The PDK used here is IHP SG13G2 with a modified .lib file: the timing, capacitance and power values were changed, while the .lef, .gds and wire RC files are unchanged. All results below are for the modified .lib, and differ from what the original PDK gives.

### src/rtl/dmem_lsu_if.sv
// Request/response bundle between the datapath, the load/store unit and DMEM.
// The LSU connects through the slave modport; the environment uses master.
interface dmem_lsu_if #(
  parameter int ADDR_W = 8
);
  logic              LSU_req;
  logic              LSU_we;
  logic [1:0]        LSU_size;
  logic              LSU_unsigned;
  logic [31:0]       LSU_addr;
  logic [31:0]       LSU_wdata;
  logic              LSU_busy;
  logic              LSU_done;
  logic [31:0]       LSU_rdata;
  logic              LSU_misaligned;
  logic [ADDR_W-1:0] DMEM_address;
  logic [31:0]       DMEM_data_in;
  logic              DMEM_mem_write;
  logic              DMEM_mem_read;
  logic [31:0]       DMEM_data_out;

  modport slave (
    input  LSU_req, LSU_we, LSU_size, LSU_unsigned, LSU_addr, LSU_wdata, DMEM_data_out,
    output LSU_busy, LSU_done, LSU_rdata, LSU_misaligned,
    output DMEM_address, DMEM_data_in, DMEM_mem_write, DMEM_mem_read
  );

  modport master (
    output LSU_req, LSU_we, LSU_size, LSU_unsigned, LSU_addr, LSU_wdata, DMEM_data_out,
    input  LSU_busy, LSU_done, LSU_rdata, LSU_misaligned,
    input  DMEM_address, DMEM_data_in, DMEM_mem_write, DMEM_mem_read
  );
endinterface

### src/rtl/dmem_lsu.sv
// Load/store unit driving a 32-bit DMEM with 1-cycle registered read; sub-word stores use RMW.
// Optional macro LSU_MISALIGN_CHECK_EN aborts misaligned half/word accesses instead of aligning down.
module dmem_lsu #(
  parameter int ADDR_W = 8
) (
  input  logic       LSU_clk,
  input  logic       LSU_rst,
  dmem_lsu_if.slave  bus
);

  typedef enum logic [2:0] {IDLE, RD, RD_WAIT, RMW_RD, RMW_WAIT, RMW_WR, WR} state_t;

  state_t            state_q, state_d;
  logic              done_q, done_d;
  logic              mis_q, mis_d;
  logic [31:0]       rdata_q, rdata_d;
  logic [ADDR_W-1:0] addr_q, addr_d;
  logic [31:0]       data_in_q, data_in_d;
  logic [1:0]        size_q, size_d;
  logic [1:0]        lane_q, lane_d;
  logic              uns_q, uns_d;
  logic [31:0]       wdata_q, wdata_d;
  logic              misaligned;
  logic              addr_hi_unused;

  function automatic logic [31:0] load_extract(input logic [31:0] word, input logic [1:0] size,
                                               input logic [1:0] lane, input logic uns);
    logic signed [7:0]  b;
    logic signed [15:0] h;
    logic [31:0]        r;
    b = word[{lane, 3'b000} +: 8];
    h = word[{lane[1], 4'b0000} +: 16];
    case (size)
      2'b00:   r = uns ? {24'd0, b} : 32'(b);
      2'b01:   r = uns ? {16'd0, h} : 32'(h);
      default: r = word;
    endcase
    return r;
  endfunction

  function automatic logic [31:0] store_merge(input logic [31:0] word, input logic [31:0] wdata,
                                              input logic [1:0] size, input logic [1:0] lane);
    logic [31:0] r;
    r = word;
    case (size)
      2'b00:   r[{lane, 3'b000} +: 8]     = wdata[7:0];
      2'b01:   r[{lane[1], 4'b0000} +: 16] = wdata[15:0];
      default: r = wdata;
    endcase
    return r;
  endfunction

  // Address bits above the DMEM word range wrap and are intentionally dropped.
  assign addr_hi_unused = ^bus.LSU_addr[31:ADDR_W+2];

`ifdef LSU_MISALIGN_CHECK_EN
  assign misaligned = (bus.LSU_size == 2'b01 && bus.LSU_addr[0]) ||
                      (bus.LSU_size[1] && bus.LSU_addr[1:0] != 2'b00);
`else
  assign misaligned = 1'b0;
`endif

  always_comb begin
    state_d   = state_q;
    done_d    = 1'b0;
    mis_d     = 1'b0;
    rdata_d   = rdata_q;
    addr_d    = addr_q;
    data_in_d = data_in_q;
    size_d    = size_q;
    lane_d    = lane_q;
    uns_d     = uns_q;
    wdata_d   = wdata_q;
    case (state_q)
      IDLE: begin
        if (bus.LSU_req) begin
          addr_d  = bus.LSU_addr[ADDR_W+1:2];
          size_d  = bus.LSU_size;
          lane_d  = bus.LSU_addr[1:0];
          uns_d   = bus.LSU_unsigned;
          wdata_d = bus.LSU_wdata;
          if (misaligned) begin
            done_d = 1'b1;
            mis_d  = 1'b1;
          end else if (!bus.LSU_we) begin
            state_d = RD;
          end else if (bus.LSU_size[1]) begin
            state_d   = WR;
            data_in_d = bus.LSU_wdata;
          end else begin
            state_d = RMW_RD;
          end
        end
      end
      RD:       state_d = RD_WAIT;
      RD_WAIT: begin
        rdata_d = load_extract(bus.DMEM_data_out, size_q, lane_q, uns_q);
        done_d  = 1'b1;
        state_d = IDLE;
      end
      RMW_RD:   state_d = RMW_WAIT;
      RMW_WAIT: begin
        data_in_d = store_merge(bus.DMEM_data_out, wdata_q, size_q, lane_q);
        state_d   = RMW_WR;
      end
      RMW_WR, WR: begin
        done_d  = 1'b1;
        state_d = IDLE;
      end
      default:  state_d = IDLE;
    endcase
  end

  // Control and visible output registers
  always_ff @(posedge LSU_clk) begin
    if (LSU_rst) begin
      state_q   <= IDLE;
      done_q    <= 1'b0;
      mis_q     <= 1'b0;
      rdata_q   <= '0;
      addr_q    <= '0;
      data_in_q <= '0;
    end else begin
      state_q   <= state_d;
      done_q    <= done_d;
      mis_q     <= mis_d;
      rdata_q   <= rdata_d;
      addr_q    <= addr_d;
      data_in_q <= data_in_d;
    end
  end

  // Latched request fields, only meaningful while an access is in flight
  always_ff @(posedge LSU_clk) begin
    size_q  <= size_d;
    lane_q  <= lane_d;
    uns_q   <= uns_d;
    wdata_q <= wdata_d;
  end

  assign bus.LSU_busy       = (state_q != IDLE);
  assign bus.LSU_done       = done_q;
  assign bus.LSU_misaligned = mis_q;
  assign bus.LSU_rdata      = rdata_q;
  assign bus.DMEM_address   = addr_q;
  assign bus.DMEM_data_in   = data_in_q;
  assign bus.DMEM_mem_read  = (state_q == RD) || (state_q == RMW_RD);
  assign bus.DMEM_mem_write = (state_q == WR) || (state_q == RMW_WR);

endmodule

### src/flat_wrapper.sv
// flat-port wrapper written by rule: the top's interface ports become plain ports
module dmem_lsu_flat 
#(
  parameter int ADDR_W = 8
)
  (LSU_clk, LSU_rst, bus_LSU_req, bus_LSU_we, bus_LSU_size, bus_LSU_unsigned, bus_LSU_addr, bus_LSU_wdata, bus_DMEM_data_out, bus_LSU_busy, bus_LSU_done, bus_LSU_rdata, bus_LSU_misaligned, bus_DMEM_address, bus_DMEM_data_in, bus_DMEM_mem_write, bus_DMEM_mem_read);
  dmem_lsu_if #(.ADDR_W(ADDR_W)) bus_i ();
  input  logic LSU_clk;
  input  logic LSU_rst;
  input wire logic [$bits(bus_i.LSU_req)-1:0] bus_LSU_req;
  input wire logic [$bits(bus_i.LSU_we)-1:0] bus_LSU_we;
  input wire logic [$bits(bus_i.LSU_size)-1:0] bus_LSU_size;
  input wire logic [$bits(bus_i.LSU_unsigned)-1:0] bus_LSU_unsigned;
  input wire logic [$bits(bus_i.LSU_addr)-1:0] bus_LSU_addr;
  input wire logic [$bits(bus_i.LSU_wdata)-1:0] bus_LSU_wdata;
  input wire logic [$bits(bus_i.DMEM_data_out)-1:0] bus_DMEM_data_out;
  output wire logic [$bits(bus_i.LSU_busy)-1:0] bus_LSU_busy;
  output wire logic [$bits(bus_i.LSU_done)-1:0] bus_LSU_done;
  output wire logic [$bits(bus_i.LSU_rdata)-1:0] bus_LSU_rdata;
  output wire logic [$bits(bus_i.LSU_misaligned)-1:0] bus_LSU_misaligned;
  output wire logic [$bits(bus_i.DMEM_address)-1:0] bus_DMEM_address;
  output wire logic [$bits(bus_i.DMEM_data_in)-1:0] bus_DMEM_data_in;
  output wire logic [$bits(bus_i.DMEM_mem_write)-1:0] bus_DMEM_mem_write;
  output wire logic [$bits(bus_i.DMEM_mem_read)-1:0] bus_DMEM_mem_read;
  assign bus_i.LSU_req = bus_LSU_req;
  assign bus_i.LSU_we = bus_LSU_we;
  assign bus_i.LSU_size = bus_LSU_size;
  assign bus_i.LSU_unsigned = bus_LSU_unsigned;
  assign bus_i.LSU_addr = bus_LSU_addr;
  assign bus_i.LSU_wdata = bus_LSU_wdata;
  assign bus_i.DMEM_data_out = bus_DMEM_data_out;
  assign bus_LSU_busy = bus_i.LSU_busy;
  assign bus_LSU_done = bus_i.LSU_done;
  assign bus_LSU_rdata = bus_i.LSU_rdata;
  assign bus_LSU_misaligned = bus_i.LSU_misaligned;
  assign bus_DMEM_address = bus_i.DMEM_address;
  assign bus_DMEM_data_in = bus_i.DMEM_data_in;
  assign bus_DMEM_mem_write = bus_i.DMEM_mem_write;
  assign bus_DMEM_mem_read = bus_i.DMEM_mem_read;
  dmem_lsu #(.ADDR_W(ADDR_W)) u_core (.LSU_clk(LSU_clk), .LSU_rst(LSU_rst), .bus(bus_i));
endmodule
### config.mk
export PLATFORM = ihp-sg13g2
export DESIGN_NAME = dmem_lsu_flat
export DESIGN_NICKNAME = d
export VERILOG_FILES = /design/src/rtl/dmem_lsu_if.sv /design/src/rtl/dmem_lsu.sv /design/src/flat_wrapper.sv
export SDC_FILE = /design/constraint.sdc
export NUM_CORES = 1
export LEC_CHECK = 0
export BUFFER_PORTS_ARGS = -buffer_cell sg13g2_buf_2
export CORE_UTILIZATION = 55
export CTS_BUF_LIST = sg13g2_buf_8
export DETAILED_ROUTE_END_ITERATION = 8
export GPL_ROUTABILITY_DRIVEN = 0
export LIB_FILES = /design/modified/sg13g2_stdcell_typ_1p20V_25C.lib
export PLACE_DENSITY = 0.92
export SYNTH_ARGS = -nofsm -noshare
export SYNTH_HDL_FRONTEND = slang
export SYNTH_SLANG_ARGS = --single-unit
### constraint.sdc
create_clock -name LSU_clk -period 2.8 [get_ports LSU_clk]
set_input_delay 0.84 -clock LSU_clk [delete_from_list [all_inputs] [get_ports LSU_clk]]
set_output_delay 0.84 -clock LSU_clk [all_outputs]
set_load 0.005 [all_outputs]
### ihp-sg13g2_excerpts/config.mk
# Excerpt of ihp-sg13g2/config.mk
# A value set with ?= is a default, which the design's own settings replace.
export DONT_USE_CELLS += \
sg13g2_lgcp_1 \
sg13g2_sighold \
sg13g2_slgcp_1 \
sg13g2_dfrbp_2
export CORE_MARGIN ?= 17.5
export PLACE_DENSITY ?= 0.65
export MIN_ROUTING_LAYER    ?= Metal2
export MAX_ROUTING_LAYER    ?= Metal5
### ihp-sg13g2_excerpts/tech.lef
# Excerpt of ihp-sg13g2/lef/sg13g2_tech.lef
LAYER Metal1
  TYPE ROUTING ;
  DIRECTION HORIZONTAL ;
  PITCH 0.42 ;
  WIDTH 0.16 ;
END Metal1
LAYER Metal2
  TYPE ROUTING ;
  DIRECTION VERTICAL ;
  PITCH 0.48 ;
  WIDTH 0.20 ;
END Metal2
LAYER Metal3
  TYPE ROUTING ;
  DIRECTION HORIZONTAL ;
  PITCH 0.42 ;
  WIDTH 0.20 ;
END Metal3
LAYER Metal4
  TYPE ROUTING ;
  DIRECTION VERTICAL ;
  PITCH 0.48 ;
  WIDTH 0.20 ;
END Metal4
LAYER Metal5
  TYPE ROUTING ;
  DIRECTION HORIZONTAL ;
  PITCH 0.42 ;
  WIDTH 0.20 ;
END Metal5
# Excerpt of ihp-sg13g2/lef/sg13g2_stdcell.lef
SITE CoreSite
  CLASS CORE ;
  SIZE 0.48 BY 3.78 ;
END CoreSite
### ihp-sg13g2_excerpts/setRC.tcl
# Excerpt of ihp-sg13g2/setRC.tcl
# kohm/um and pF/um, for estimates until the routed wires are extracted.
set_layer_rc -layer Metal2 -resistance 2.53519E-03 -capacitance 1.69121E-04
set_layer_rc -layer Metal3 -resistance 1.54329E-03 -capacitance 1.82832E-04
set_layer_rc -layer Metal4 -resistance 6.31424E-04 -capacitance 1.66454E-04
set_layer_rc -layer Metal5 -resistance 6.84051E-04 -capacitance 8.57431E-05
set_wire_rc -signal -resistance 2.07259E-03 -capacitance 1.73072E-04
set_wire_rc -clock -resistance 2.48603E-03 -capacitance 1.44812E-04
### ihp-sg13g2_excerpts/modified/cells.lib
/* modified .lib (not the original values) */
/* Excerpt of the modified library that the flow read. Cells: for some kinds of gate, the type with
   the most total area after synthesis (run 1). It also covers part of the worst setup path after
   synthesis (run 1). Delay tables are given for some arcs of that path, cut to the rows and columns
   near its slews and loads. Further tables are examples, with their first few index points only.
   Everything else is left out. */
/* /design/modified/sg13g2_stdcell_typ_1p20V_25C.lib (modified) */
library (sg13g2_stdcell_typ_1p20V_25C) {
  delay_model : table_lookup;
  capacitive_load_unit (1,pf);
  leakage_power_unit : "1pW";
  time_unit : "1ns";
  voltage_unit : "1V";
  nom_voltage : 1.2;
  power_lut_template (POWER_7x7ds1) {
    variable_1 : input_transition_time;
    variable_2 : total_output_net_capacitance;
  }
  lu_table_template (TIMING_DELAY_7x7ds1) {
    variable_1 : input_net_transition;
    variable_2 : total_output_net_capacitance;
  }
  power_lut_template (passive_POWER_7x1ds1) {
    variable_1 : input_transition_time;
  }
  cell (sg13g2_a21oi_1) {
    area : 9.072;
    cell_leakage_power : 138.517;
    pin (Y) {
      direction : "output";
      function : "!((A1*A2)+B1)";
      timing () {
        related_pin : "A1";
        timing_sense : negative_unate;
        timing_type : combinational;
        cell_rise (TIMING_DELAY_7x7ds1) {
          index_1 ("0.0186, 0.0966");
          index_2 ("0.001, 0.0234, 0.039");
          values ( \
            "0.0408119, 0.155472, 0.2338", \
            "0.0632036, 0.183711, 0.262409" \
          );
        }
      }
      internal_power () {
        related_pin : "B1";
        rise_power (POWER_7x7ds1) {
          index_1 ("0.0186, 0.0966");
          index_2 ("0.001, 0.0234");
          values ( \
            "0.0014772, 0.00177194", \
            "0.00143805, 0.00160801" \
          );
        }
      }
    }
    pin (A1) {
      direction : "input";
      capacitance : 0.00373726;
    }
    pin (A2) {
      direction : "input";
      capacitance : 0.00378137;
    }
    pin (B1) {
      direction : "input";
      capacitance : 0.00356908;
    }
  }
  cell (sg13g2_and3_1) {
    area : 12.7008;
    cell_leakage_power : 93.8637;
    pin (X) {
      direction : "output";
      function : "(A*B*C)";
      timing () {
        related_pin : "C";
        timing_sense : positive_unate;
        timing_type : combinational;
        cell_rise (TIMING_DELAY_7x7ds1) {
          index_1 ("0.0186, 0.0966");
          index_2 ("0.001, 0.0234, 0.039");
          values ( \
            "0.117381, 0.203289, 0.25357", \
            "0.15048, 0.237133, 0.287302" \
          );
        }
      }
    }
    pin (A) {
      direction : "input";
      capacitance : 0.00243429;
    }
    pin (B) {
      direction : "input";
      capacitance : 0.00241383;
    }
    pin (C) {
      direction : "input";
      capacitance : 0.00242158;
    }
  }
  cell (sg13g2_buf_4) {
    area : 14.5152;
    cell_leakage_power : 414.945;
    pin (X) {
      direction : "output";
      function : "A";
      timing () {
        related_pin : "A";
        timing_sense : positive_unate;
        timing_type : combinational;
        cell_fall (TIMING_DELAY_7x7ds1) {
          index_1 ("0.0186, 0.0966");
          index_2 ("0.001, 0.0936");
          values ( \
            "0.0499557, 0.101317", \
            "0.0798761, 0.132044" \
          );
        }
      }
    }
    pin (A) {
      direction : "input";
      capacitance : 0.003443;
    }
  }
  cell (sg13g2_dfrbpq_1) {
    area : 48.9888;
    cell_leakage_power : 490.095;
    pin (Q) {
      direction : "output";
      function : "IQ";
      timing () {
        related_pin : "CLK";
        timing_sense : non_unate;
        timing_type : rising_edge;
        cell_rise (TIMING_DELAY_7x7ds1) {
          index_1 ("0.0186, 0.0966");
          index_2 ("0.001, 0.0234");
          values ( \
            "0.207895, 0.294669", \
            "0.257864, 0.345404" \
          );
        }
      }
    }
    pin (CLK) {
      direction : "input";
      capacitance : 0.00340671;
      internal_power () {
        rise_power (passive_POWER_7x1ds1) {
          index_1 ("0.0186, 0.0966");
          values ( \
            "0.00718042, 0.00692933" \
          );
        }
      }
    }
    pin (D) {
      direction : "input";
      capacitance : 0.00174613;
    }
    pin (RESET_B) {
      direction : "input";
      capacitance : 0.00625659;
    }
    ff (IQ,IQN) {
      clear : "RESET_B'";
      clocked_on : "CLK";
      next_state : "D";
    }
  }
  cell (sg13g2_inv_1) {
    area : 5.4432;
    cell_leakage_power : 45.9923;
    pin (Y) {
      direction : "output";
      function : "!(A)";
      timing () {
        related_pin : "A";
        timing_sense : negative_unate;
        timing_type : combinational;
        cell_rise (TIMING_DELAY_7x7ds1) {
          index_1 ("0.0186, 0.0966, 0.174");
          index_2 ("0.001, 0.0234");
          values ( \
            "0.0205647, 0.0848969", \
            "0.0398334, 0.127379", \
            "0.0494593, 0.16103" \
          );
        }
      }
    }
    pin (A) {
      direction : "input";
      capacitance : 0.00312552;
    }
  }
  cell (sg13g2_mux2_1) {
    area : 18.144;
    cell_leakage_power : 174.901;
    pin (X) {
      direction : "output";
      function : "(!S*A0)+(S*A1)";
      timing () {
        related_pin : "A0";
        timing_sense : positive_unate;
        timing_type : combinational;
        cell_rise (TIMING_DELAY_7x7ds1) {
          index_1 ("0.0186, 0.0966, 0.174");
          index_2 ("0.001, 0.0234");
          values ( \
            "0.0676534, 0.128128", \
            "0.0980647, 0.158824", \
            "0.118759, 0.180283" \
          );
        }
      }
      internal_power () {
        related_pin : "S";
        rise_power (POWER_7x7ds1) {
          index_1 ("0.0186, 0.0966");
          index_2 ("0.001, 0.0234, 0.039");
          values ( \
            "0.010166, 0.0105923, 0.0106231", \
            "0.0100637, 0.0104683, 0.0105337" \
          );
        }
      }
    }
    pin (A0) {
      direction : "input";
      capacitance : 0.00344788;
    }
    pin (A1) {
      direction : "input";
      capacitance : 0.00357692;
    }
    pin (S) {
      direction : "input";
      capacitance : 0.00626238;
    }
  }
  cell (sg13g2_nand2_1) {
    area : 7.2576;
    cell_leakage_power : 102.369;
    pin (Y) {
      direction : "output";
      function : "!(A*B)";
      timing () {
        related_pin : "A";
        timing_sense : negative_unate;
        timing_type : combinational;
        cell_rise (TIMING_DELAY_7x7ds1) {
          index_1 ("0.0186, 0.0966");
          index_2 ("0.001, 0.0234, 0.039");
          values ( \
            "0.027716, 0.10597, 0.158717", \
            "0.0533208, 0.158006, 0.212635" \
          );
        }
      }
    }
    pin (A) {
      direction : "input";
      capacitance : 0.00305909;
    }
    pin (B) {
      direction : "input";
      capacitance : 0.00315681;
    }
  }
  cell (sg13g2_nor3_1) {
    area : 9.072;
    cell_leakage_power : 80.8215;
    pin (Y) {
      direction : "output";
      function : "!(A+B+C)";
      timing () {
        related_pin : "A";
        timing_sense : negative_unate;
        timing_type : combinational;
        cell_rise (TIMING_DELAY_7x7ds1) {
          index_1 ("0.0186, 0.0966");
          index_2 ("0.001, 0.0234, 0.039");
          values ( \
            "0.0752313, 0.27009, 0.403899", \
            "0.100293, 0.296924, 0.431153" \
          );
        }
      }
    }
    pin (A) {
      direction : "input";
      capacitance : 0.00283032;
    }
    pin (B) {
      direction : "input";
      capacitance : 0.00284092;
    }
    pin (C) {
      direction : "input";
      capacitance : 0.00272483;
    }
  }
  cell (sg13g2_o21ai_1) {
    area : 9.072;
    cell_leakage_power : 84.8488;
    pin (Y) {
      direction : "output";
      function : "!((A1+A2)*B1)";
      timing () {
        related_pin : "A2";
        timing_sense : negative_unate;
        timing_type : combinational;
        cell_rise (TIMING_DELAY_7x7ds1) {
          index_1 ("0.0186, 0.0966");
          index_2 ("0.001, 0.0234");
          values ( \
            "0.0532203, 0.196891", \
            "0.0799866, 0.229313" \
          );
        }
        cell_fall (TIMING_DELAY_7x7ds1) {
          index_1 ("0.0186, 0.0966");
          index_2 ("0.001, 0.0234, 0.039");
          values ( \
            "0.0357834, 0.121642, 0.180053", \
            "0.0569347, 0.153554, 0.212719" \
          );
        }
      }
    }
    pin (A1) {
      direction : "input";
      capacitance : 0.0047876;
    }
    pin (A2) {
      direction : "input";
      capacitance : 0.00474365;
    }
    pin (B1) {
      direction : "input";
      capacitance : 0.00455767;
    }
  }
  cell (sg13g2_or3_1) {
    area : 12.7008;
    cell_leakage_power : 73.1538;
    pin (X) {
      direction : "output";
      function : "(A+B+C)";
      timing () {
        related_pin : "B";
        timing_sense : positive_unate;
        timing_type : combinational;
        cell_fall (TIMING_DELAY_7x7ds1) {
          index_1 ("0.0186, 0.0966");
          index_2 ("0.001, 0.0234");
          values ( \
            "0.130669, 0.207156", \
            "0.159397, 0.236158" \
          );
        }
      }
    }
    pin (A) {
      direction : "input";
      capacitance : 0.00352815;
    }
    pin (B) {
      direction : "input";
      capacitance : 0.00343758;
    }
    pin (C) {
      direction : "input";
      capacitance : 0.00326819;
    }
  }
  cell (sg13g2_tiehi) {
    area : 7.2576;
    cell_leakage_power : 56.9048;
    pin (L_HI) {
      direction : "output";
      function : "1";
    }
  }
}
(results with the modified .lib)
=== Word-level counts from Yosys, hierarchy flattened ===
Cells that the tools add are included.

* Eq/ne operators: 10
* Bitwise logic cells: 0
* Multiply operators: 0
* Magnitude comparators: 0
* Shift operators: 6
* Add/subtract/negate cells: 2
* Mux-type cells: 15
* Div/mod/pow operators: 0
* Reductions and logical operators: 9

{| class="wikitable"
|+ Operator list
! operator !! count
|-
| one-hot mux 32 bit (2 select lines) || 3
|-
| two-way mux 32 bit || 5
|-
| bitwise mux 32 bit || 2
|-
| variable shift 16 x 7 -> 32 bit (first input constant) || 1
|-
| variable shift 8 x 7 -> 32 bit (first input constant) || 1
|-
| variable part select 16 x 7 -> 32 bit || 1
|-
| variable part select 32 x 6 -> 16 bit || 1
|-
| variable part select 32 x 6 -> 8 bit || 1
|-
| variable part select 8 x 7 -> 32 bit || 1
|-
| negator 5 -> 7 bit || 2
|-
| one-hot mux 3 bit (4 select lines) || 1
|-
| == test 3 bit (second input constant) || 3
|-
| two-way mux 3 bit || 3
|-
| == test 3 x 2 -> 1 bit (second input constant) || 2
|-
| != test 2 bit (second input constant) || 3
|-
| AND reduction 4 bit || 1
|-
| == test 3 x 1 -> 1 bit (second input constant) || 1
|-
| zero test 3 bit || 1
|-
| nonzero test 3 bit || 1
|-
| OR reduction 3 bit || 1
|-
| == test 2 x 1 -> 1 bit (second input constant) || 1
|-
| zero test 2 bit || 1
|-
| logical OR 1 bit || 2
|-
| AND reduction 2 bit || 1
|-
| other kinds (2) || 2
|}

* Flip-flop bits (word level): 113
* Bits in latches: 0
* Bits of input ports: 103
* ROM bits: 0
* Memory bits (writable): 0
* Memories kept: 0

=== Logic depth before layout (Yosys ltp) ===
Gate-level depths: netlist (run 1).

* Depth after elaboration: 5
* Mapped depth: 8
* Gate-level depth less buffers: 4

=== Worst setup path after synthesis (run 1) ===
Ideal clock, no wire load.

* Kind: input to register
* Start: input port bus_LSU_req
* End: register u_core.data_in_q[10], in the netlist u_core.bus.DMEM_data_in[10]
* Setup time: 0.168 ns
* Arrival time: 1.390 ns
* Slack: 1.242 ns
* Data required time: 2.632 ns
* Stages: 6
* Path buffers: 2
* Cells stage by stage: and3_1 -> o21ai_1 -> buf_4 -> buf_4 -> or3_1 -> o21ai_1

* Longest elaborated chain between the ends: 2

{| class="wikitable"
|+ Ends and longest elaborated chain
! element !! RTL line !! RTL
|-
| from (decl) || flat_wrapper.sv:10 || <nowiki>input wire logic [$bits(bus_i.LSU_req)-1:0] bus_LSU_req;</nowiki>
|-
| != test 2 bit (no line) || -- ||
|-
| AND reduction 4 bit (no line) || -- ||
|-
| to (signal assigned) || dmem_lsu.sv:129 || <nowiki>data_in_q <= data_in_d;</nowiki>
|-
| to (decl) || dmem_lsu.sv:18 || <nowiki>logic [31:0] data_in_q, data_in_d;</nowiki>
|}

Every way passes these cells.
A chain may end at the register's enable or synchronous reset.

=== Worst setup path in the final report (run 1) ===
* Start: register u_core.state_q[2]
* End: output port bus_LSU_busy

* Longest elaborated chain between the ends: 1

{| class="wikitable"
|+ Ends and longest elaborated chain
! element !! RTL line !! RTL
|-
| from (decl) || dmem_lsu.sv:13 || <nowiki>state_t state_q, state_d;</nowiki>
|-
| from (signal assigned) || dmem_lsu.sv:124 || <nowiki>state_q <= state_d;</nowiki>
|-
| nonzero test 3 bit || dmem_lsu.sv:141 || <nowiki>assign bus.LSU_busy = (state_q != IDLE);</nowiki>
|-
| to (decl) || flat_wrapper.sv:17 || <nowiki>output wire logic [$bits(bus_i.LSU_busy)-1:0] bus_LSU_busy;</nowiki>
|}

Every way passes these cells.

=== The excerpt's cells in the synthesized netlist (run 1) ===
{| class="wikitable"
|+ Instances and area
! cell type !! count !! area of all instances (um^2)
|-
| dfrbpq_1 || 113 || 5,535.7
|-
| a21oi_1 || 77 || 698.5
|-
| mux2_1 || 38 || 689.5
|-
| o21ai_1 || 55 || 499.0
|-
| nand2_1 || 62 || 450.0
|-
| or3_1 || 25 || 317.5
|-
| inv_1 || 58 || 315.7
|-
| buf_4 || 20 || 290.3
|-
| nor3_1 || 32 || 290.3
|-
| and3_1 || 2 || 25.4
|-
| tiehi || 1 || 7.3
|-
| types not in the excerpt (22) || 266 || 2,949.6
|-
| total || 749 || 12,068.8
|}

=== Slew, load and delay along the worst setup path after synthesis (run 1) ===
Ideal clock, no wire load.

* Kind: input to register
* Arrival at the input port: 0.8400 ns

{| class="wikitable"
|+ Arcs
! cell type !! arc !! transitions !! slew at the input (ns) !! fanout !! output load (pF) !! arc delay (ns) !! output arrival (ns)
|-
| and3_1 || C to X || rise to rise || 0.0000 || 1 || 0.0050 || 0.1248 || 0.9648
|-
| o21ai_1 || A2 to Y || rise to fall || 0.0452 || 2 || 0.0057 || 0.0617 || 1.0266
|-
| buf_4 || A to X || fall to fall || 0.0502 || 10 || 0.0298 || 0.0782 || 1.1047
|-
| buf_4 || A to X || fall to fall || 0.0306 || 10 || 0.0339 || 0.0728 || 1.1776
|-
| or3_1 || B to X || fall to fall || 0.0325 || 1 || 0.0045 || 0.1477 || 1.3252
|-
| o21ai_1 || A2 to Y || fall to rise || 0.0397 || 1 || 0.0017 || 0.0652 || 1.3904
|}

* Arrival time: 1.3904 ns
* Data required time: 2.6322 ns
* Slack: 1.2417 ns

(results with the modified .lib)
==> impl_metrics.json, run 1 <==
{
  "status": "finished with violations",
  "violations": "max-fanout violations",
  "drt-pass1-iter-count": 4,
  "gr-total-overflow": 0,
  "fin_setup_tns_ns": 0,
  "io_pins": 180,
  "cts_tree": "done",
  "cts_buffers": 49,
  "insertion_delay_ns": 0.23,
  "ant_nets": 0,
  "cts_root_buffer": "buf_8",
  "hold_viol": 0,
  "setup_viol": 0,
  "cts_setup_buffers": 0,
  "cp-end-kind": "output port",
  "drive_gt1_share_pct": 20.2,
  "whs_ns": 0.370,
  "die_y_um": 183,
  "power_density_nw_per_um2": 303,
  "ys_seq_area_share_pct": 45.9,
  "setup.worst_path.start": "u_core.state_q[2]$_SDFFE_PP0P_",
  "finalPower_mw": 4.66,
  "num_antenna_cells": 0,
  "arrival_ns": 1.16,
  "cp-endpoint": "bus_LSU_busy",
  "wl_um": 30100,
  "syn_inst": 749,
  "dp_hpwl_um": 23400,
  "layout_commonest_cell": "buf_2",
  "grt_max_degree": 17,
  "crit_type": "reg2out",
  "final_cell_count_no_fill": 1101,
  "synth_area_um2": 12100,
  "cp.required_ns": 1.96,
  "cts_max_level": 5,
  "worst_path_max_delay_cell": "dfrbpq_1",
  "clk_pin_slew_ns": 0.02,
  "synth_ff_type": "dfrbpq_1",
  "grt_pass1_wl_um": 45200,
  "cp_max_fo": 8,
  "yosysWarningCount": 1,
  "synth.distinct_cells": 33,
  "drv_slew": 0,
  "dpl_worst_slack_ns": 0.765,
  "start_kind": "register",
  "die_area_um2": 33500,
  "row_count": 38,
  "nWellTaps": 0,
  "nets": 1191,
  "max_slew.worst_pin.slew_ns": 0.477,
  "synthToLayoutAreaGrowth_pct": 27.2,
  "r2r_start": "u_core.size_q[0]$_DFFE_PP_",
  "grt_pass1_vias": 6567,
  "vias": 6701,
  "hold_buffers": 0,
  "drt-initial-drc-count": 664,
  "drc": 0,
  "die_w_um": 183,
  "antenna_found_initial": 0,
  "clockBufferDepth": 3,
  "via_per_inst": 6.09,
  "rrSetupSlack_ns": 1.21,
  "layout_setup_ws_ns": 0.803,
  "wire_per_inst_um": 27.3,
  "irDropWorstVdd_uv": 7710,
  "rsz0062_at_grt": "no",
  "dp.cells": 1037,
  "reg2regPathDepth": 8,
  "max_stage_delay_ns": 0.35,
  "fin_skew_ns": 0.00698,
  "io_buffers": 156,
  "power_leakage_nw": 482,
  "cts_resized": 0,
  "max_freq_mhz": 501,
  "cts.sink_count": 113,
  "grt.total_usage_pct": 12.0,
  "hp-class": "reg2reg",
  "yosys_register_bits": 113,
  "drv_fanout": 1,
  "fin_crit_sh_pct": 71.3,
  "core_region_area_um2": 21200,
  "final_cell_mix": "buf_2, dfrbpq_1, tiehi",
  "syn_area_per_cell_um2": 16.1,
  "finalCriticalPeriod_ns": 2.00,
  "initial_core_util_pct": 56.8,
  "cap_violations": 0,
  "crit-reg2reg-capture": "u_core.bus.LSU_rdata[27]$_SDFFE_PP0P_",
  "relSlewSlack_pct": 81.0,
  "path_cells": "inv_1, buf_1, nand2_1, buf_2"
}
-- synthesized netlist by cell type, types with 3 or more instances --
master    instances  area share [%]
nor3_1           32             2.4
o21ai_1          55             4.1
buf_2            26             2.0
a21o_1            9            0.95
nor2_2            3            0.27
buf_4            20             2.4
buf_1            25             1.5
or2_1             4            0.30
nor2b_1          11            0.83
dfrbpq_1        113              46
a21oi_1          77             5.8
nor4_1           14             1.3
a221oi_1         40             4.8
nor2_1           18             1.1
buf_8             9             1.8
nand2_1          62             3.7
or3_1            25             2.6
inv_1            58             2.6
nand3b_1         27             2.8
nand4_1          17             1.5
nand2b_1         29             2.2
nand3_1           9            0.68
a22oi_1          15             1.3
mux2_1           38             5.7
-- through the flow --
stage	utilization, %	cell area, µm²
after floorplan	-	12900
after global placement	66.5	14100
after detailed placement	66.5	14100
after CTS	72.3	15400
after global routing	72.3	15400
final	72.3	15400
-- cells by family after synthesis --
group                  share of synthesized area, %
buffers and inverters                          10.3
other                                         0.120
multiplexers                                   5.71
AO/OA/AOI/OAI                                  17.3
flip-flops                                     45.9
AND/OR/NAND/NOR                                20.7
-- flip-flops by register name, summed over array words and instances (netlist names) --
| register | flops |
|---|---|
| u_core.bus.DMEM_address | 8 |
| u_core.bus.DMEM_data_in | 32 |
| u_core.bus.LSU_done | 1 |
| u_core.bus.LSU_rdata | 32 |
| u_core.lane_q | 2 |
| u_core.size_q | 2 |
| u_core.state_q | 3 |
| u_core.uns_q | 1 |
| u_core.wdata_q | 32 |
-- final cells by class --
| type | instances | area [µm²] |
|---|---|---|
| fillers | 945 | 5880 |
| flip-flops and latches | 113 | 5540 |
| repair buffers | 256 | 2160 |
| multi-input cells | 495 | 5280 |
| clock inverters | 15 | 81.6 |
| clock buffers | 49 | 1160 |
| inverters | 59 | 323 |
| tie cells | 114 | 827 |
-- power breakdown --
group	internal (mW)	switching, mW
clock	1.43	0.636
sequential	1.59	0.0737
combinational	0.352	0.577
-- critical path, delay by kind of cell, from the launching register on --
family	cells	cell delay, ns
buffers and inverters	3	0.43
flip-flops	1	0.35
AND/OR/NAND/NOR	1	0.14
-- metal layers --
layer,GRT usage [%],up-vias,routed length (µm)
Metal1,-,3315,-
Metal2,30.9,3008,14900
Metal3,17.6,358,12500
Metal4,0.922,20,2520
Metal5,0,-,96
-- worst min path at each step --
stage                                          start                                     to  cells past startpoint
2_1_floorplan           u_core.wdata_q[23]$_DFFE_PP_           u_core.wdata_q[23]$_DFFE_PP_                      1
3_3_place_gp   u_core.bus.LSU_rdata[21]$_SDFFE_PP0P_  u_core.bus.LSU_rdata[21]$_SDFFE_PP0P_                      2
3_5_place_dp   u_core.bus.LSU_rdata[24]$_SDFFE_PP0P_  u_core.bus.LSU_rdata[24]$_SDFFE_PP0P_                      2
4_1_cts         u_core.bus.LSU_rdata[5]$_SDFFE_PP0P_   u_core.bus.LSU_rdata[5]$_SDFFE_PP0P_                      2
5_1_grt        u_core.bus.LSU_rdata[26]$_SDFFE_PP0P_  u_core.bus.LSU_rdata[26]$_SDFFE_PP0P_                      2
6_report        u_core.bus.LSU_rdata[5]$_SDFFE_PP0P_   u_core.bus.LSU_rdata[5]$_SDFFE_PP0P_                      2
No activity file was read; power rests on OpenSTA's default activity.
==> inputs of run 2 (changes only) <==
--- a/config.mk
+++ b/config.mk
@@ -5,6 +5,7 @@
 export SDC_FILE = /design/constraint.sdc
 export NUM_CORES = 1
 export LEC_CHECK = 0
+export ABC_AREA = 1
 export BUFFER_PORTS_ARGS = -buffer_cell sg13g2_buf_2
 export CORE_UTILIZATION = 55
 export CTS_BUF_LIST = sg13g2_buf_8
==> constraint.sdc (replaced) <==
create_clock -name LSU_clk -period 2.01 [get_ports LSU_clk]
set_input_delay 0.603 -clock LSU_clk [delete_from_list [all_inputs] [get_ports LSU_clk]]
set_output_delay 0.603 -clock LSU_clk [all_outputs]
set_load 0.005 [all_outputs]
(results with the modified .lib)
==> run 2 against run 1 <==
The run still ends with max-fanout violations unresolved. Critical path type is now reg2reg. Final area is 1.7% higher. Largest cell class unchanged. First-iteration DRC count is 38% lower. Total power is 43% higher. Sequential cell count stayed put.
==> impl_metrics.json, run 2 <==
{
  "synthTopCellsByArea": "dfrbpq_1, a21oi_1, nor2_1",
  "hold_buffers": 0,
  "max_slew.worst_pin.slew_ns": 0.429,
  "die_w_um": 183,
  "dpl_worst_slack_ns": 0.358,
  "max_freq_mhz": 621,
  "yosysMostFrequentCell": "a21oi_1",
  "cts_root_buffer": "buf_8",
  "drv_fanout": 1,
  "final_util_pct": 73.8,
  "max_stage_delay_ns": 0.31,
  "power_density_nw_per_um2": 428,
  "io_pins": 180,
  "via_per_inst": 5.39,
  "fin_setup_tns_ns": 0,
  "grt_max_degree": 17,
  "gr-total-overflow": 0,
  "synth_top_area_share_pct": 45.9,
  "cp-end-kind": "register",
  "drt-pass1-iter-count": 5,
  "synth_area_um2": 12000,
  "fin_crit_sh_pct": 80.1,
  "io_buffers": 156,
  "crit_type": "reg2reg",
  "cts_buffers": 49,
  "wl_um": 29100,
  "layout_setup_ws_ns": 0.400,
  "cts_setup_buffers": 0,
  "cp_max_fo": 8,
  "worst_path_max_delay_cell": "dfrbpq_1",
  "status": "finished with violations",
  "setup_viol": 0,
  "grt_pass1_vias": 6608,
  "crit_top_cell": "nor2_1",
  "synth_ff_type": "dfrbpq_1",
  "syn_area_per_cell_um2": 13.2,
  "grt.total_usage_pct": 11.7,
  "antenna_found_initial": 0,
  "finalCriticalPeriod_ns": 1.61,
  "cts_resized": 0,
  "drc": 0,
  "whs_ns": 0.374,
  "hold_viol": 0,
  "final_cell_mix": "a21oi_1, inv_1, buf_2",
  "fin_skew_ns": 0.00478,
  "clk_pin_slew_ns": 0.02,
  "path_cells": "nor2_1, inv_1, nor2_1, buf_1, a21oi_1, nand2_1, a21oi_1, nor2_1",
  "syn_inst": 911,
  "synthToLayoutAreaGrowth_pct": 29.6,
  "cts_tree": "done",
  "ys_seq_area_share_pct": 45.9,
  "irDropWorstVdd_uv": 5940,
  "power_leakage_nw": 453,
  "n_fill_cell": 974,
  "cts_max_level": 5,
  "rsz0062_at_grt": "no",
  "yosysTopAreaCell": "dfrbpq_1",
  "arrival_ns": 1.66,
  "num_antenna_cells": 0,
  "initial_core_util_pct": 56.9,
  "nets": 1352,
  "hp-class": "reg2reg",
  "row_count": 38,
  "cp.required_ns": 2.06,
  "cts.sink_count": 113,
  "insertion_delay_ns": 0.22,
  "die_area_um2": 33500,
  "finalPower_mw": 6.68,
  "dp_hpwl_um": 23000,
  "synth.distinct_cells": 22,
  "yosysWarningCount": 1,
  "relSlewSlack_pct": 82.9,
  "start_kind": "register",
  "drv_slew": 0,
  "violations": "max-fanout violations",
  "grt_pass1_wl_um": 44600,
  "cap_violations": 0,
  "yosys_register_bits": 113,
  "ant_nets": 0,
  "drive_gt1_share_pct": 18.0,
  "layout_commonest_cell": "a21oi_1",
  "core_region_area_um2": 21200,
  "vias": 6798,
  "nWellTaps": 0,
  "synthTopCellsByCount": "a21oi_1, nor2_1, inv_1, dfrbpq_1, nor2b_1",
  "wire_per_inst_um": 23.1,
  "clockBufferDepth": 3,
  "die_y_um": 183,
  "drt-initial-drc-count": 410
}
run 2: cell count changes in the layout (fill, tap and decap cells not counted), sizes merged, moves of 17 or more:
cell / delta
inv: +97
nand2b: -22
buf: -27
mux2: -21
nor2: +143
a221oi: -40
a21oi: +104
nor2b: +93
o21ai: -45
nand3b: -27
nand4: -17
or3: -25
run 2: metrics by stage:
| stage | cells | instance area [µm²] |
|---|---|---|
| 2_1_floorplan | 1023 | 12900 |
| 3_3_place_gp | 1198 | 14400 |
| 3_5_place_dp | 1198 | 14400 |
| 4_1_cts | 1262 | 15600 |
| 5_1_grt | 1262 | 15600 |
| 6_report | 1262 | 15600 |
run 2: report_power, final:
| group | total [mW] | internal [mW] | switching, mW |
|---|---|---|---|
| combinational | 1.37 | 0.502 | 0.865 |
| clock | 2.87 | 1.99 | 0.875 |
| sequential | 2.44 | 2.28 | 0.165 |
| total | 6.68 | 4.77 | 1.91 |
run 2: layout make-up:
class | instances | area, µm² | share of cell area [%]
Clock buffer | 49 | 1160 | 7.40
Clock inverter | 15 | 81.6 | 0.523
Inverter | 156 | 864 | 5.53
Multi-Input combinational cell | 586 | 5160 | 33.1
Sequential cell | 113 | 5540 | 35.4
Tie cell | 114 | 827 | 5.30
Timing Repair Buffer | 229 | 1990 | 12.8
run 2: logic make-up (layout without fill, tap and decap cells):
logic type / Yosys count / count (layout) / share of synthesized area [%]
compound gates: 211 / 211 / 16.2
other cells: 2 / 114 / 0.120
buf+inv: 210 / 449 / 11.1
simple gates: 358 / 358 / 24.1
mux: 17 / 17 / 2.56
flops: 113 / 113 / 45.9
run 2: path summary, 6_finish.rpt:
path,start,endpoint,depth (start not counted),slack (ns)
worst min register to register,u_core.wdata_q[30]$_DFFE_PP_,u_core.wdata_q[30]$_DFFE_PP_,1,0.37
worst max register to register,u_core.size_q[1]$_DFFE_PP_,u_core.bus.DMEM_data_in[14]$_SDFFE_PP0P_,8,0.40
worst max-delay path,u_core.size_q[1]$_DFFE_PP_,u_core.bus.DMEM_data_in[14]$_SDFFE_PP0P_,8,0.40
worst min-delay path,u_core.wdata_q[30]$_DFFE_PP_,u_core.wdata_q[30]$_DFFE_PP_,1,0.37
run 2: routing by layer:
layer / track usage, % / wire (µm) / vias to the layer above
Metal3: 17.6 / 12800 / 299
Metal2: 29.5 / 14600 / 2977
Metal4: 0.951 / 1780 / 5
Metal5: 0 / 13 / -
Metal1: - / - / 3517
run 2: worst max-delay path, delay by kind of cell, from the launching register on:
| kind | cells | cell delay, ns |
|---|---|---|
| and+or+nand+nor | 4 | 0.64 |
| buffers and inverters | 2 | 0.32 |
| AOI/OAI and AO/OA | 2 | 0.17 |
| DFF | 1 | 0.31 |
==> inputs of run 3 (changes only) <==
==> constraint.sdc (replaced) <==
create_clock -name LSU_clk -period 1.62 [get_ports LSU_clk]
set_input_delay 0.486 -clock LSU_clk [delete_from_list [all_inputs] [get_ports LSU_clk]]
set_output_delay 0.486 -clock LSU_clk [all_outputs]
set_load 0.005 [all_outputs]
(results with the modified .lib)
==> run 3 against run 2 <==
The flow still finishes with violations (max-fanout violations). Worst hold slack improved by 0.0023 ns. Die area did not move. Total power is 24% higher. First-iteration DRC count rose by 10%. Combinational power grew 28%. Sequential power increased by 23%. Sequential cell count unchanged. Utilization increased by 0.54 points.
==> impl_metrics.json, run 3 (synthesized netlist as in run 2, its figures left out) <==
{
  "cts_setup_buffers": 0,
  "rsz0062_at_grt": "no",
  "crit_buf_inv": 3,
  "synthToLayoutAreaGrowth_pct": 30.6,
  "placed_area_um2": 14500,
  "nWellTaps": 0,
  "hp-class": "reg2reg",
  "die_area_um2": 33500,
  "start_kind": "register",
  "drt-pass1-iter-count": 4,
  "drv_fanout": 1,
  "io_buffers": 156,
  "gr-total-overflow": 0,
  "relSlewSlack_pct": 87.5,
  "swShare_pct": 28.4,
  "cp-end-kind": "register",
  "fin_setup_tns_ns": 0,
  "rrSetupSlack_ns": 0.13,
  "drt-initial-drc-count": 453,
  "clockBufferDepth": 3,
  "cts_resized": 0,
  "arrival_ns": 1.55,
  "cts_tree": "done",
  "final_util_pct": 74.3,
  "ff_latch_area_um2": 5540,
  "netSwitchingPower_mw": 2.36,
  "setup_viol": 0,
  "drive_gt1_share_pct": 17.9,
  "status": "finished with violations",
  "layout_commonest_cell": "a21oi_1",
  "dp.cells": 1212,
  "wl_metal2_um": 14600,
  "whs_path_depth": 2,
  "final_cell_area_um2": 15700,
  "cts_buffers": 49,
  "wl_um": 29100,
  "cts_root_buffer": "buf_8",
  "power_leakage_nw": 454,
  "initial_core_util_pct": 56.9,
  "cp.required_ns": 1.69,
  "final_cell_count_no_fill": 1276,
  "fin_crit_sh_pct": 91.8,
  "r2r_start": "u_core.state_q[1]$_SDFFE_PP0P_",
  "grt.total_usage_pct": 11.7,
  "dp_hpwl_um": 23300,
  "grt_pass1_vias": 6739,
  "grt_pass1_wl_um": 44800,
  "row_count": 38,
  "multi_input_area_um2": 5160,
  "worst_path_max_delay_cell": "dfrbpq_1",
  "vias": 6814,
  "finalPower_mw": 8.32,
  "die_w_um": 183,
  "dpl_worst_slack_ns": 0.185,
  "hold_start": "u_core.wdata_q[15]$_DFFE_PP_",
  "antenna_found_initial": 0,
  "reg2regPathDepth": 9,
  "layout_setup_ws_ns": 0.132,
  "violations": "max-fanout violations",
  "max_slew.worst_pin.slew_ns": 0.314,
  "wire_per_inst_um": 22.8,
  "insertion_delay_ns": 0.23,
  "cts.sink_count": 113,
  "whs_ns": 0.376,
  "critPathTopFamily": "simple AND/OR/NAND/NOR gates",
  "drc": 0,
  "hold_viol": 0,
  "p_comb_share_pct": 21.0,
  "metal3_length_um": 12900,
  "fin_skew_ns": 0.00710,
  "n_fill_cell": 961,
  "core_region_area_um2": 21200,
  "irDropWorstVdd_uv": 6560,
  "via_per_inst": 5.34,
  "drv_slew": 0,
  "nets": 1366,
  "crit_type": "reg2reg",
  "power_frac_clock_pct": 42.8,
  "cts_max_level": 5,
  "cap_violations": 0,
  "die_y_um": 183,
  "finalCriticalPeriod_ns": 1.49,
  "hold_buffers": 0,
  "power_density_nw_per_um2": 528,
  "crit-reg2reg-capture": "u_core.bus.DMEM_data_in[11]$_SDFFE_PP0P_",
  "io_pins": 180,
  "path_cells": "nor2_2, inv_1, nor2_2, inv_1, buf_1, nor2_1, nand2_1, a21oi_1, nor2_1",
  "seqPwrFrac_pct": 36.2,
  "grt_max_degree": 17,
  "max_stage_delay_ns": 0.28,
  "metal4_wirelength_um": 1610,
  "cp_max_fo": 7,
  "internal_power_mw": 5.96,
  "max_freq_mhz": 672,
  "final_cell_mix": "a21oi_1, inv_1, buf_2",
  "num_antenna_cells": 0,
  "clk_pin_slew_ns": 0.02,
  "ant_nets": 0,
  "hold_end": "u_core.wdata_q[15]$_DFFE_PP_"
}
## run 3: cell count changes in the layout (fill, tap and decap cells not counted), sizes merged
cell / change
buf: +14
## run 3: power by group through the flow
stage	combinational [mW]	sequential [mW]	clock (mW)
global route	1.94	3.05	3.72
floorplan	1.12	2.96	0
detailed placement	1.70	3.02	0
finish	1.75	3.01	3.56
global placement	1.65	3.00	0
CTS	1.72	3.01	3.56
## run 3: metal layers
layer   GRT usage (%)  vias to the layer above  share of wire, %
Metal1              -                     3549                 -
Metal2           29.4                     2992                50
Metal5              0                        -              0.17
Metal4          0.589                        5               5.5
Metal3           18.2                      268                44
## run 3: cell type report
cell class	count	area share, %
clock inverters	15	0.519
tie cells	114	5.26
repair buffers	243	13.4
multi-input cells	586	32.8
inverters	156	5.49
flip-flops and latches	113	35.2
clock buffers	49	7.34
## run 3: worst max path at each step
stage | start | end | slack, ns | depth (start not counted)
after global placement | bus_LSU_we | u_core.bus.DMEM_data_in[31]$_SDFFE_PP0P_ | 0.22 | 11
after global routing | u_core.state_q[0]$_SDFFE_PP0P_ | u_core.bus.DMEM_data_in[24]$_SDFFE_PP0P_ | 0.003 | 10
after CTS | u_core.state_q[2]$_SDFFE_PP0P_ | bus_DMEM_mem_write | 0.15 | 5
after detailed placement | bus_LSU_we | u_core.bus.DMEM_data_in[28]$_SDFFE_PP0P_ | 0.19 | 11
final | u_core.state_q[1]$_SDFFE_PP0P_ | u_core.bus.DMEM_data_in[11]$_SDFFE_PP0P_ | 0.13 | 9
after floorplan | bus_DMEM_data_out[23] | u_core.bus.LSU_rdata[22]$_SDFFE_PP0P_ | 0.41 | 7
## run 3: worst min-delay path, delay by kind of cell, from the launching register on
kind            cells  cell delay [ns]
compound gates      1             0.03
flops               1             0.23
simple gates        1             0.07
